`config.mk`:
```
export PLATFORM = ihp-sg13g2
export DESIGN_NAME = div_stall_unit
export DESIGN_NICKNAME = d
export VERILOG_FILES = /design/src/rtl/div_stall_unit.sv
export SDC_FILE = /design/constraint.sdc
export NUM_CORES = 1
export LEC_CHECK = 0
export ABC_AREA = 1
export BUFFER_PORTS_ARGS = -buffer_cell sg13g2_buf_2
export CORE_UTILIZATION = 61
export CTS_BUF_LIST = sg13g2_buf_4 sg13g2_buf_8
export CTS_CLUSTER_SIZE = 6
export DETAILED_ROUTE_END_ITERATION = 16
export PLACE_DENSITY = 0.88
export SKIP_CTS_REPAIR_TIMING = 1
export SYNTH_ARGS = -nofsm -noshare
export SYNTH_HDL_FRONTEND = slang
export SYNTH_SLANG_ARGS = --single-unit
```
`constraint.sdc`:
```
create_clock -name clk -period 4.7 [get_ports clk]
set_input_delay 0.47 -clock clk [delete_from_list [all_inputs] [get_ports clk]]
set_output_delay 0.47 -clock clk [all_outputs]
set_load 0.02 [all_outputs]
```
`src/rtl/div_stall_unit.sv`:
```
// div_stall_unit: iterative restoring DIV/DIVU that stalls E until done.
// Optional macro DIV_ZERO_FAST_EN: zero divisor finishes in one cycle.
module div_stall_unit #(
  parameter int WIDTH = 32
) (
  input  logic             clk,
  input  logic             resetn,
  input  logic             div_enE,
  input  logic             div_signedE,
  input  logic [WIDTH-1:0] opaE,
  input  logic [WIDTH-1:0] opbE,
  input  logic             holdE,
  input  logic             cancel,
  output logic             div_stallE,
  output logic             div_validE,
  output logic [WIDTH-1:0] hiE,
  output logic [WIDTH-1:0] loE
);

  localparam int CW = (WIDTH > 1) ? $clog2(WIDTH) : 1;
  localparam logic [CW-1:0] LAST = CW'(WIDTH - 1);

  typedef enum logic [1:0] {
    IDLE,
    BUSY,
    DONE
  } state_t;

  state_t           r_state;
  logic [CW-1:0]    r_cnt;
  logic [WIDTH-1:0] r_dvd;
  logic [WIDTH-1:0] r_dvs;
  logic [WIDTH-1:0] r_rem;
  logic [WIDTH-1:0] r_opa;
  logic [WIDTH-1:0] r_hi;
  logic [WIDTH-1:0] r_lo;
  logic             r_negq;
  logic             r_negr;
  logic             r_zero;

  logic             w_nega;
  logic             w_negb;
  logic [WIDTH-1:0] w_absa;
  logic [WIDTH-1:0] w_absb;
  logic             w_bzero;
  logic [WIDTH:0]   w_shift;
  logic             w_ge;
  logic [WIDTH-1:0] w_rem_nxt;
  logic [WIDTH-1:0] w_quo_nxt;
  logic [WIDTH-1:0] w_fin_hi;
  logic [WIDTH-1:0] w_fin_lo;

  always_comb begin
    w_nega  = div_signedE & opaE[WIDTH-1];
    w_negb  = div_signedE & opbE[WIDTH-1];
    w_absa  = w_nega ? -opaE : opaE;
    w_absb  = w_negb ? -opbE : opbE;
    w_bzero = (opbE == '0);
  end

  // Dividend register doubles as the quotient shift register.
  always_comb begin
    w_shift   = {r_rem, r_dvd[WIDTH-1]};
    w_ge      = (w_shift >= {1'b0, r_dvs});
    w_rem_nxt = w_ge ? (w_shift[WIDTH-1:0] - r_dvs)
                     : w_shift[WIDTH-1:0];
    w_quo_nxt = {r_dvd[WIDTH-2:0], w_ge};
    if (r_zero) begin
      w_fin_hi = r_opa;
      w_fin_lo = '1;
    end else begin
      w_fin_hi = r_negr ? -w_rem_nxt : w_rem_nxt;
      w_fin_lo = r_negq ? -w_quo_nxt : w_quo_nxt;
    end
  end

  always_ff @(posedge clk or negedge resetn) begin
    if (!resetn) begin
      r_state <= IDLE;
      r_cnt   <= '0;
      r_dvd   <= '0;
      r_dvs   <= '0;
      r_rem   <= '0;
      r_opa   <= '0;
      r_hi    <= '0;
      r_lo    <= '0;
      r_negq  <= 1'b0;
      r_negr  <= 1'b0;
      r_zero  <= 1'b0;
    end else if (cancel) begin
      r_state <= IDLE;
    end else begin
      unique case (r_state)
        IDLE: begin
          if (div_enE) begin
            r_dvd  <= w_absa;
            r_dvs  <= w_absb;
            r_rem  <= '0;
            r_opa  <= opaE;
            r_negq <= w_nega ^ w_negb;
            r_negr <= w_nega;
            r_zero <= w_bzero;
            r_cnt  <= '0;
`ifdef DIV_ZERO_FAST_EN
            if (w_bzero) begin
              r_hi    <= opaE;
              r_lo    <= '1;
              r_state <= DONE;
            end else begin
              r_state <= BUSY;
            end
`else
            r_state <= BUSY;
`endif
          end
        end
        BUSY: begin
          if (!div_enE) begin
            r_state <= IDLE;
          end else begin
            r_rem <= w_rem_nxt;
            r_dvd <= w_quo_nxt;
            r_cnt <= r_cnt + 1'b1;
            if (r_cnt == LAST) begin
              r_hi    <= w_fin_hi;
              r_lo    <= w_fin_lo;
              r_state <= DONE;
            end
          end
        end
        DONE: begin
          if (!holdE) r_state <= IDLE;
        end
        default: r_state <= IDLE;
      endcase
    end
  end

  assign div_stallE = div_enE & (r_state != DONE) & ~cancel;
  assign div_validE = (r_state == DONE);
  assign hiE        = r_hi;
  assign loE        = r_lo;

endmodule

```
* Word-level counts from Yosys, hierarchy flattened
Cells that the tools add are included.
Cells by class: div/mod/pow operators 0, shift-type cells 0, bitwise gates (word level) 6, add/sub/neg operators 6, reductions and logical operators 7, $lt $le $gt $ge 1, mux-type cells 22, multipliers 0, equality and inequality tests 9
Operators with widths (count):
- 32-bit two-way mux | 11
- 32-bit negation | 4
- 32-bit one-hot mux with 2 select lines | 2
- 33-bit by 32-bit greater-or-equal comparator with 1-bit output | 1
- 32-bit logical NOT | 1
- 32-bit subtractor | 1
- 2-bit two-way mux | 5
- 5-bit two-way mux | 2
- 5-bit one-hot mux with 2 select lines | 1
- 4-bit AND reduction | 2
- 2-bit != test, second input constant | 3
- 3-bit != test, second input constant | 2
- 2-bit one-hot mux with 3 select lines | 1
- 3-bit AND reduction | 2
- 5-bit by 1-bit adder with 5-bit output, second input constant | 1
- 5-bit equality test, second input constant | 1
- 1-bit AND | 4
- 4-bit != test, second input constant | 1
- 2-bit by 1-bit equality test with 1-bit output, second input constant | 1
- 2-bit equality test, second input constant | 1
- 2-bit logical NOT | 1
- 2-bit nonzero test | 1
- 1-bit NOT | 1
- 1-bit XOR | 1
Storage, ports and cells: memories kept 0, bits in writable memories 0, word-level logic and storage cells 62, latch bits 0, input bits 70, flip-flop bits (word level) 202, output and inout port bits 66, bits in read-only memories 0

* Depth between registers and ports, before layout
Gate-level depths: netlist of run 1.
depth in word-level cells 5, mapped depth 50, depth with buffers taken out 50

* Worst setup path before layout of run 1
Ideal clock, no wire load.
kind flip-flop to flip-flop, start point reg r_dvd[31], end point reg r_hi[30] (netlist: hiE[30]), setup time 0.118 ns, arrival 3.521 ns, data required time 4.582 ns, setup slack 1.061 ns, path buffers 1, period minus slack after synthesis 3.639 ns, cell stages (with the launch flop) 49, cells stage by stage dfrbpq_1 -> nor2_2 -> o21ai_1 -> nand2_2 -> nand2_2 -> nand2_2 -> nand2_2 -> nand3_1 -> nand2_2 -> nand3_1 -> nand2_2 -> nand2_2 -> nand2_2 -> nand2_2 -> nand2_2 -> nand2_2 -> nand2_2 -> nand2_2 -> (+13 left out) -> nand2_2 -> nand2_2 -> buf_8 -> nand2_2 -> o21ai_1 -> nand4_1 -> nor3_2 -> nand4_1 -> nor3_2 -> nand4_1 -> nor3_2 -> nand3_1 -> nand2_2 -> nand3_1 -> nand3_1 -> nand3_1 -> nand2_2 -> nand2_2
Between the ends: longest elaborated chain between the ends 5, elaborated cells between the ends (all ways) 6, classes of those cells add/sub: 2; order compare: 1; mux: 3
Ends and longest elaborated chain:
- start: declaration | line 31 | logic [WIDTH-1:0] r_dvd;
- start signal: assignment | line 96 | r_dvd <= w_absa;
- start signal: assignment | line 122 | r_dvd <= w_quo_nxt;
- 32-bit subtractor / 33-bit by 32-bit greater-or-equal comparator with 1-bit output (equally long branches) | line 65, 64
- 32-bit two-way mux * | line 65 | w_rem_nxt = w_ge ? (w_shift[WIDTH-1:0] - r_dvs)
- 32-bit negation | line 72 | w_fin_hi = r_negr ? -w_rem_nxt : w_rem_nxt;
- 32-bit two-way mux * | line 72
- 32-bit two-way mux * | line 68 | if (r_zero) begin
- end signal: assignment | line 125 | r_hi <= w_fin_hi;
- end: declaration | line 35 | logic [WIDTH-1:0] r_hi;
Mark *: on every way between the ends. The rest lies on a longest branch, timed or not. A chain may end at the register's enable or synchronous reset.

* Final worst setup path of run 1
start point reg r_dvs[0], end point reg r_hi[28] (netlist: hiE[28])
Between the ends: longest elaborated chain between the ends 5, elaborated cells between the ends (all ways) 6, classes of those cells add/sub: 2; order compare: 1; mux: 3
Ends and longest elaborated chain:
- start: declaration | line 32 | logic [WIDTH-1:0] r_dvs;
- start signal: assignment | line 97 | r_dvs <= w_absb;
- 32-bit subtractor / 33-bit by 32-bit greater-or-equal comparator with 1-bit output (equally long branches) | line 65, 64
- 32-bit two-way mux * | line 65
- 32-bit negation | line 72
- 32-bit two-way mux * | line 72
- 32-bit two-way mux * | line 68
Marks and branches as above.

==> flow_summary.toml, run 1 <==
[status]
status = "finished, final reports clean"

[final_layout]
diodes = 0
syn2layout_area_growth_pct = 12.8
fin_cells = 1858
final_area_um2 = 25000
drive_gt1_share_pct = 12.6
fillers = 1757
final_nets = 1923

[routing]
via_per_inst = 6.33
first_pass_iters = 5
finalWirelength_mm = 46.7
via_count = 11800
ant_nets = 0
wl_per_cell_um = 25.1
drcViolationCount = 0
drt_first_iter_violations = 964

[floorplanning]
die_w_um = 226
rows = 50
nWellTaps = 0
die_y_um = 226
die-area_um2 = 50900
start_util_pct = 61.7
ioPinCount = 136
core-area_um2 = 35900

[worst_setup_path]
cp.arrival_ns = 4.56
worst-endpoint-required_ns = 4.87
critPathMaxFanout = 8
r2r_start = "r_dvs[0]"
crit_path_start_kind = "flop"
crit_buf_inv = 4
r2r_cells = 52
timing.rr.end = "hiE[28]"
slowest_stage = "dfrbpq_1"
end_kind = "flop"
rrSetupSlack_ns = 0.31
slowest_delay_ns = 0.21
critPathMostFrequentCell = "nand2_2"
path_delay_family = "simple AND/OR/NAND/NOR gates"
crit_type = "flop to flop"

[min_path]
worstHoldPathType = "flop to flop"
hold_path_end = "loE[22]"
hold_start = "loE[22]"
hold_depth = 2

[yosys]
ys_ff_latch = 202
ys.warnings.count = 1
yosys.cell_types.count = 29
yosysTopAreaCellShare_pct = 44.7
ys_seq_area_share_pct = 44.7
postSynthCellCount = 1610
syn_area_per_cell_um2 = 13.8
yosys-top-cells-count = "nand2_1, o21ai_1, dfrbpq_1"
syn_area_um2 = 22200
ys.flop_type = "dfrbpq_1"
synth_area_leaders = "dfrbpq_1, o21ai_1, nand2_1"
yosys.area.top_type = "dfrbpq_1"
yosysMostFrequentCell = "nand2_1"
syn_nets = 1680

[pwr]
seq_power_share_pct = 55.1
power.leakage_nw = 828
power_mw = 4.69
power_density_nw_per_um2 = 188
p_int_mw = 3.59
power_switching_mw = 1.10
pwr-share-comb_pct = 18.2
sw_frac_of_total_pct = 23.5
clkPwrFrac_pct = 26.6
peakVddDrop_mv = 4.57

[placement]
dp.cells = 1793
postPlaceCellArea_um2 = 23700
globalplace.congestion = 0.499
port-buffer-count = 135
dp_hpwl_mm = 36.7

[sta]
drv_slew = 0
fin_tns_setup_ns = 0
clock_skew_ns = 0.00884
max_freq_mhz = 228
setup_viol = 0
slew_headroom_pct = 83.1
holdWs_ns = 0.293
period_minus_slack_ns = 4.39
hold_viol_final = 0
min_period_over_period_pct = 93.5
drv_fanout = 0
worst_pin_slew_ns = 0.425

[cts]
root_buffer = "buf_8"
numCtsBuffers = 43
cts_tree = "done"
insertion_delay_ns = 0.28
numClockSinks = 202
cts_buffer_depth = 3
clk_pin_slew_ns = 0.03
cts_max_level = 3

[grt]
gr-usage-all-layers_pct = 12.0
grt_pass1_wl_mm = 73.8
antenna_found_initial = 0
grt_pass1_vias = 11300
grt_max_degree = 9
grt_overflow = 0

[job]
cap_violations = 0
[layout make-up]
| type | instances | area (um2) | share of cell area, % |
|---|---|---|---|
| Clock buffer | 49 | 1160 | 4.62 |
| Clock inverter | 1 | 7.26 | 0.0290 |
| Inverter | 186 | 1020 | 4.06 |
| Multi-Input combinational cell | 1143 | 10600 | 42.6 |
| Sequential cell | 202 | 9900 | 39.6 |
| Timing Repair Buffer | 277 | 2270 | 9.09 |
[per-layer routing]
layer	part of all wire, %	vias up	wire [um]	GRT usage [%]
Metal5	0	-	0	0
Metal4	7.1	0	3290	0.620
Metal3	41	514	19000	17.4
Metal2	52	5364	24300	31.6
Metal1	-	5891	-	-
[metrics by stage]
stage,util (%),worst slack (ns)
floorplan,-,1.06
finish,69.6,0.305
global placement,66.0,0.487
detailed placement,66.0,0.206
global route,69.6,-0.109
CTS,69.2,0.204
[worst max path at each step]
stage	start	to	depth (start not counted)
CTS	r_dvs[0]	hiE[28]	49
global route	r_dvs[0]	hiE[28]	52
floorplan	r_dvd[31]	hiE[30]	48
global placement	r_dvs[0]	hiE[30]	49
finish	r_dvs[0]	hiE[28]	52
detailed placement	r_dvs[0]	hiE[28]	49
[tightest hold or removal path, cell delays in order (launching register included)]
cell and delay, ns:
dfrbpq_1 0.18, nand2_1 0.04, o21ai_1 0.04
[state kept, by name, indices dropped and copies added, names as in the netlist, 2 cells and up]
signal   cells
loE         32
r_cnt        5
hiE         32
r_dvd       32
r_dvs       32
r_rem       32
r_state      2
r_opa       32
[cell families after synthesis]
group | after synthesis | share of synthesized area (%)
mux | 13 | 1.06
flops | 202 | 44.7
xor+xnor | 106 | 6.95
compound gates | 440 | 18.8
simple gates | 584 | 21.3
buf+inv | 265 | 7.27
[power groups by stage]
stage / registers (mW) / logic [mW] / clock network, mW
6_report: 2.59 / 0.855 / 1.25
5_1_grt: 2.60 / 0.948 / 1.31
4_1_cts: 2.59 / 0.818 / 1.24
3_5_place_dp: 2.60 / 0.807 / 0
3_3_place_gp: 2.60 / 0.770 / 0
2_1_floorplan: 2.57 / 0.606 / 0
[placed cells by master (no fill, tap or decap)]
master    netlist  final
a21o_1         24     24
a21oi_1       151    151
a21oi_2         2      2
a22oi_1        42     42
and2_1          7      7
and3_1          3      3
buf_1          75    138
buf_2           3    137
buf_4           0      2
buf_8           1     49
dfrbpq_1      202    202
inv_1         184    184
inv_2           2      3
mux2_1         13     13
nand2_1       244    244
nand2_2        34     34
nand2b_1       32     32
nand3_1        35     35
nand3b_1        8      8
nand4_1         7      7
nor2_1        169    169
nor2_2          4      4
nor2b_1        19     19
nor3_1         16     16
nor3_2          3      3
nor4_1          2      2
nor4_2          1      1
o21ai_1       221    221
xnor2_1        76     76
xor2_1         30     30
Power figures use the tool's default switching activity.
==> run 2, diff against run 1 <==
--- a/config.mk
+++ b/config.mk
@@ -7,11 +7,11 @@
 export LEC_CHECK = 0
 export ABC_AREA = 1
 export BUFFER_PORTS_ARGS = -buffer_cell sg13g2_buf_2
-export CORE_UTILIZATION = 61
+export CORE_UTILIZATION = 55
 export CTS_BUF_LIST = sg13g2_buf_4 sg13g2_buf_8
 export CTS_CLUSTER_SIZE = 6
 export DETAILED_ROUTE_END_ITERATION = 16
-export PLACE_DENSITY = 0.88
+export PLACE_DENSITY = 0.84
 export SKIP_CTS_REPAIR_TIMING = 1
 export SYNTH_ARGS = -nofsm -noshare
 export SYNTH_HDL_FRONTEND = slang
==> constraint.sdc (replaced) <==
create_clock -name clk -period 3.6 [get_ports clk]
set_input_delay 0.36 -clock clk [delete_from_list [all_inputs] [get_ports clk]]
set_output_delay 0.36 -clock clk [all_outputs]
set_load 0.02 [all_outputs]
==> run 2 against run 1 <==
Compared with the run above:
- the flow now finishes with violations (negative setup slack)
- largest cell class unchanged
- die area grew 9.2%
- critical path depth fell by 2
- sequential power is 31% higher
- core utilization decreased by 2.6 points
- first-iteration DRC count down 8.0%
- worst hold slack lost 0.019 ns
- register-to-register slack got worse by 0.73 ns
- clock skew increased by 0.0032 ns
- via count increased by 6.6%
==> flow_summary.toml, run 2 (synthesized netlist as in run 1, its figures left out) <==
[sta]
holdWs_ns = 0.273
slew_headroom_pct = 83.0
drv_fanout = 0
worst_pin_slew_ns = 0.426
setup_ws_ns = -0.429
setup_viol = 40
max_freq_mhz = 248
period_minus_slack_ns = 4.03
rsz0062_at_grt = "true"
clock_skew_ns = 0.0120
min_period_over_period_pct = 112
hold_viol_final = 0
drv_slew = 0
fin_tns_setup_ns = -10.15

[cts]
cts_buffer_depth = 3
cts_max_level = 3
insertion_delay_ns = 0.28
numClockSinks = 202
clk_pin_slew_ns = 0.03
numCtsBuffers = 43
root_buffer = "buf_8"
cts_tree = "done"

[final_layout]
final_nets = 2061
final_common_cell = "buf_1"
fin_cells = 1999
fillers = 1966
final_util_pct = 67.0
multiInputGateArea_um2 = 10900
syn2layout_area_growth_pct = 19.0
drive_gt1_share_pct = 15.8
final_cell_mix = "buf_1, nand2_1, o21ai_1"
diodes = 0
regArea_um2 = 9900
final_area_um2 = 26400

[placement]
postPlaceCellArea_um2 = 24500
place_ws_ns = -0.220
dp_hpwl_mm = 39.4
dp.cells = 1897
globalplace.congestion = 0.509
port-buffer-count = 135

[grt]
grtUsagemetal3_pct = 17.1
grt_pass1_wl_mm = 76.8
top_usage_layer = "Metal2"
gr-usage-all-layers_pct = 11.6
antenna_found_initial = 0
grt_overflow = 0
grtUsagemetal2_pct = 30.3
grt_pass1_vias = 11600
grt_max_degree = 9
grt_use_metal4_pct = 0.118

[floorplanning]
nWellTaps = 0
die-area_um2 = 55600
rows = 52
ioPinCount = 136
die_y_um = 236
die_w_um = 236
core-area_um2 = 39300
start_util_pct = 56.3

[worst_setup_path]
slowest_stage = "dfrbpq_2"
timing.rr.end = "hiE[27]"
critPathMaxFanout = 8
slowest_delay_ns = 0.18
r2r_cells = 50
end_kind = "flop"
crit_type = "flop to flop"
crit_path_start_kind = "flop"
critPathMostFrequentCell = "nand2_2"
cp-startpoint = "r_dvs[1]"
rrSetupSlack_ns = -0.43
cp.arrival_ns = 4.18
r2r_start = "r_dvs[1]"
worst-endpoint-required_ns = 3.75

[status]
failed_checks = "negative setup slack"
status = "complete, but fails checks"

[routing]
via_count = 12500
first_pass_iters = 4
finalWirelength_mm = 51.2
ant_nets = 0
via_per_inst = 6.27
drt_first_iter_violations = 887
drcViolationCount = 0
wl_per_cell_um = 25.6

[pwr]
power_density_nw_per_um2 = 240
power.leakage_nw = 970
peakVddDrop_mv = 5.83
power_mw = 6.31

[min_path]
worstHoldPathType = "input port to flop"
hold_path_end = "r_state[1]"
hold_depth = 3
hold_start = "holdE"

[job]
cap_violations = 0
[run 2: cell count changes in the layout (fill, tap and decap cells not counted), sizes merged]
cell | before | now
inv | 187 | 190
buf | 326 | 464
[run 2: worst max path at each step]
stage	to	slack [ns]
2_1_floorplan	hiE[30]	-0.02
3_3_place_gp	r_zero	-0.06
3_5_place_dp	loE[29]	-0.22
4_1_cts	loE[29]	-0.24
5_1_grt	loE[29]	-0.73
6_report	hiE[27]	-0.43
[run 2: worst max-delay path: cells and delay by family, from the launching register on]
| family | cells | cell delay, ns |
|---|---|---|
| flip-flops | 1 | 0.18 |
| buffers and inverters | 5 | 0.41 |
| AND/OR/NAND/NOR | 40 | 2.74 |
| AO/OA/AOI/OAI | 5 | 0.58 |
[run 2: report_power, final]
part,total (mW),internal (mW),switching (mW)
sequential,3.38,3.26,0.122
clock,1.65,1.00,0.650
combinational,1.28,0.522,0.761
total,6.31,4.78,1.53
[run 2: routing by layer]
layer / vias up / wire (um)
Metal1: 6181 / -
Metal5: - / 25
Metal4: 6 / 3620
Metal2: 5781 / 26600
Metal3: 572 / 20900
[run 2: cell type report]
class                   instances  share of cell area [%]
multi-input cells            1143                    41.4
flip-flops and latches        202                    37.6
repair buffers                415                    12.7
clock buffers                  49                    4.38
inverters                     186                    3.87
clock inverters                 4                  0.0895
==> run 3, diff against run 2 <==
--- a/config.mk
+++ b/config.mk
@@ -7,11 +7,11 @@
 export LEC_CHECK = 0
 export ABC_AREA = 1
 export BUFFER_PORTS_ARGS = -buffer_cell sg13g2_buf_2
-export CORE_UTILIZATION = 55
+export CORE_UTILIZATION = 30
 export CTS_BUF_LIST = sg13g2_buf_4 sg13g2_buf_8
 export CTS_CLUSTER_SIZE = 6
 export DETAILED_ROUTE_END_ITERATION = 16
-export PLACE_DENSITY = 0.84
+export PLACE_DENSITY = 0.52
 export SKIP_CTS_REPAIR_TIMING = 1
 export SYNTH_ARGS = -nofsm -noshare
 export SYNTH_HDL_FRONTEND = slang
==> run 3 against run 2 <==
Compared with the run above:
- cell count grew 1.2%
- sequential power is essentially flat
- critical path depth shrank 1
- design area grew 0.26%
- highest routed layer unchanged
- count of clock-buffer cells in the layout is the same
- first-iteration DRC count shrank 35%
- die area grew 69%
- the flow still finishes with violations (negative setup slack)
- sequential share of layout area shrank 0.091 points
- fmax grew 2.6%
- via count shrank 5.0%
- register-to-register slack gained 0.10 ns
- global-route usage shrank 4.0 points
==> flow_summary.toml, run 3 (synthesized netlist as in run 1, its figures left out) <==
[min_path]
hold_start = "holdE"
worstHoldPathType = "input port to flop"
hold_depth = 3
hold_path_end = "r_state[1]"

[sta]
setup_viol = 28
hold_viol_final = 0
fin_tns_setup_ns = -5.66
drv_fanout = 0
slew_headroom_pct = 81.6
min_period_over_period_pct = 109
clock_skew_ns = 0.0150
period_minus_slack_ns = 3.93
setup_ws_ns = -0.329
drv_slew = 0
rsz0062_at_grt = "true"
max_freq_mhz = 255
worst_pin_slew_ns = 0.462

[final_layout]
final_util_pct = 36.3
final_common_cell = "buf_1"
final_nets = 2080
final_cell_mix = "buf_1, nand2_1, o21ai_1"
syn2layout_area_growth_pct = 19.3
drive_gt1_share_pct = 14.3
diodes = 0

[grt]
antenna_found_initial = 0
gr-usage-all-layers_pct = 7.51
grt_pass1_vias = 11900
grt_pass1_wl_mm = 82.5
grt_max_degree = 9
grt_overflow = 0

[worst_setup_path]
cp.arrival_ns = 4.10
r2r_cells = 49
critPathMaxFanout = 6
crit_path_start_kind = "flop"
slowest_delay_ns = 0.21
timing.rr.end = "hiE[20]"
slowest_stage = "nor3_2"
r2r_start = "r_rem[0]"
crit_type = "flop to flop"
rrSetupSlack_ns = -0.33
worst-endpoint-required_ns = 3.77
critPathMostFrequentCell = "nand2_2"
end_kind = "flop"

[floorplanning]
ioPinCount = 136
rows = 71
die_w_um = 307
core-area_um2 = 72800
die-area_um2 = 94100
die_y_um = 307
nWellTaps = 0
start_util_pct = 30.4

[pwr]
power.leakage_nw = 3000
peakVddDrop_mv = 5.30
power_density_nw_per_um2 = 240
power_mw = 6.33

[cts]
cts_buffer_depth = 3
clk_pin_slew_ns = 0.03
cts_tree = "done"
cts_max_level = 3
numCtsBuffers = 43
root_buffer = "buf_8"
insertion_delay_ns = 0.30
numClockSinks = 202

[status]
status = "complete, but fails checks"
failed_checks = "negative setup slack"

[routing]
drt_first_iter_violations = 573
via_per_inst = 5.89
wl_per_cell_um = 27.3
finalWirelength_mm = 55.1
ant_nets = 0
via_count = 11900
first_pass_iters = 5
drcViolationCount = 0

[placement]
globalplace.congestion = 0.488
port-buffer-count = 135
dp_hpwl_mm = 44.2

[job]
cap_violations = 0
==> run 3: through the flow <==
| stage | std cells | instance area [um2] | worst slack (ns) | hold WS [ns] |
|---|---|---|---|---|
| 6_report | 2022 | 26400 | -0.329 | 0.261 |
| 3_3_place_gp | 1925 | 24700 | -0.184 | 0.282 |
| 4_1_cts | 1982 | 25900 | -0.277 | 0.228 |
| 3_5_place_dp | 1925 | 24700 | -0.247 | 0.285 |
| 5_1_grt | 2022 | 26400 | -0.700 | 0.211 |
| 2_1_floorplan | 1610 | 22200 | -0.0222 | 0.268 |
==> run 3: layer usage <==
metal	global-route usage, %	wire length (um)	up-vias
Metal5	0	7	-
Metal4	0.0271	1890	2
Metal3	12.1	24100	251
Metal2	18.6	29200	5450
Metal1	-	-	6213
==> run 3: cell type report <==
| class | instances | area (um2) |
|---|---|---|
| Timing Repair Buffer | 434 | 3470 |
| Inverter | 186 | 1020 |
| Clock buffer | 49 | 1160 |
| Sequential cell | 202 | 9900 |
| Clock inverter | 8 | 43.5 |
| Multi-Input combinational cell | 1143 | 10800 |
| Fill cell | 4806 | 46400 |
==> run 3: how the worst max path moves through the flow <==
stage | startpoint | endpoint | slack [ns]
after detailed placement | r_dvs[0] | hiE[30] | -0.25
after floorplan | r_dvs[0] | hiE[30] | -0.02
after global routing | r_dvs[0] | hiE[28] | -0.70
after CTS | r_rem[0] | hiE[30] | -0.28
after global placement | r_dvs[0] | hiE[30] | -0.18
final | r_rem[0] | hiE[20] | -0.33
==> run 3: power by group <==
group          internal (mW)  switching (mW)
clock network           1.01           0.679
logic                  0.528           0.742
registers               3.26           0.121
==> run 3: worst max-delay path: cells and delay by family, from the launching register on <==
family,cells,cell delay (ns)
compound gates,3,0.31
xor+xnor,1,0.09
buf+inv,5,0.49
flops,1,0.20
simple gates,40,2.72
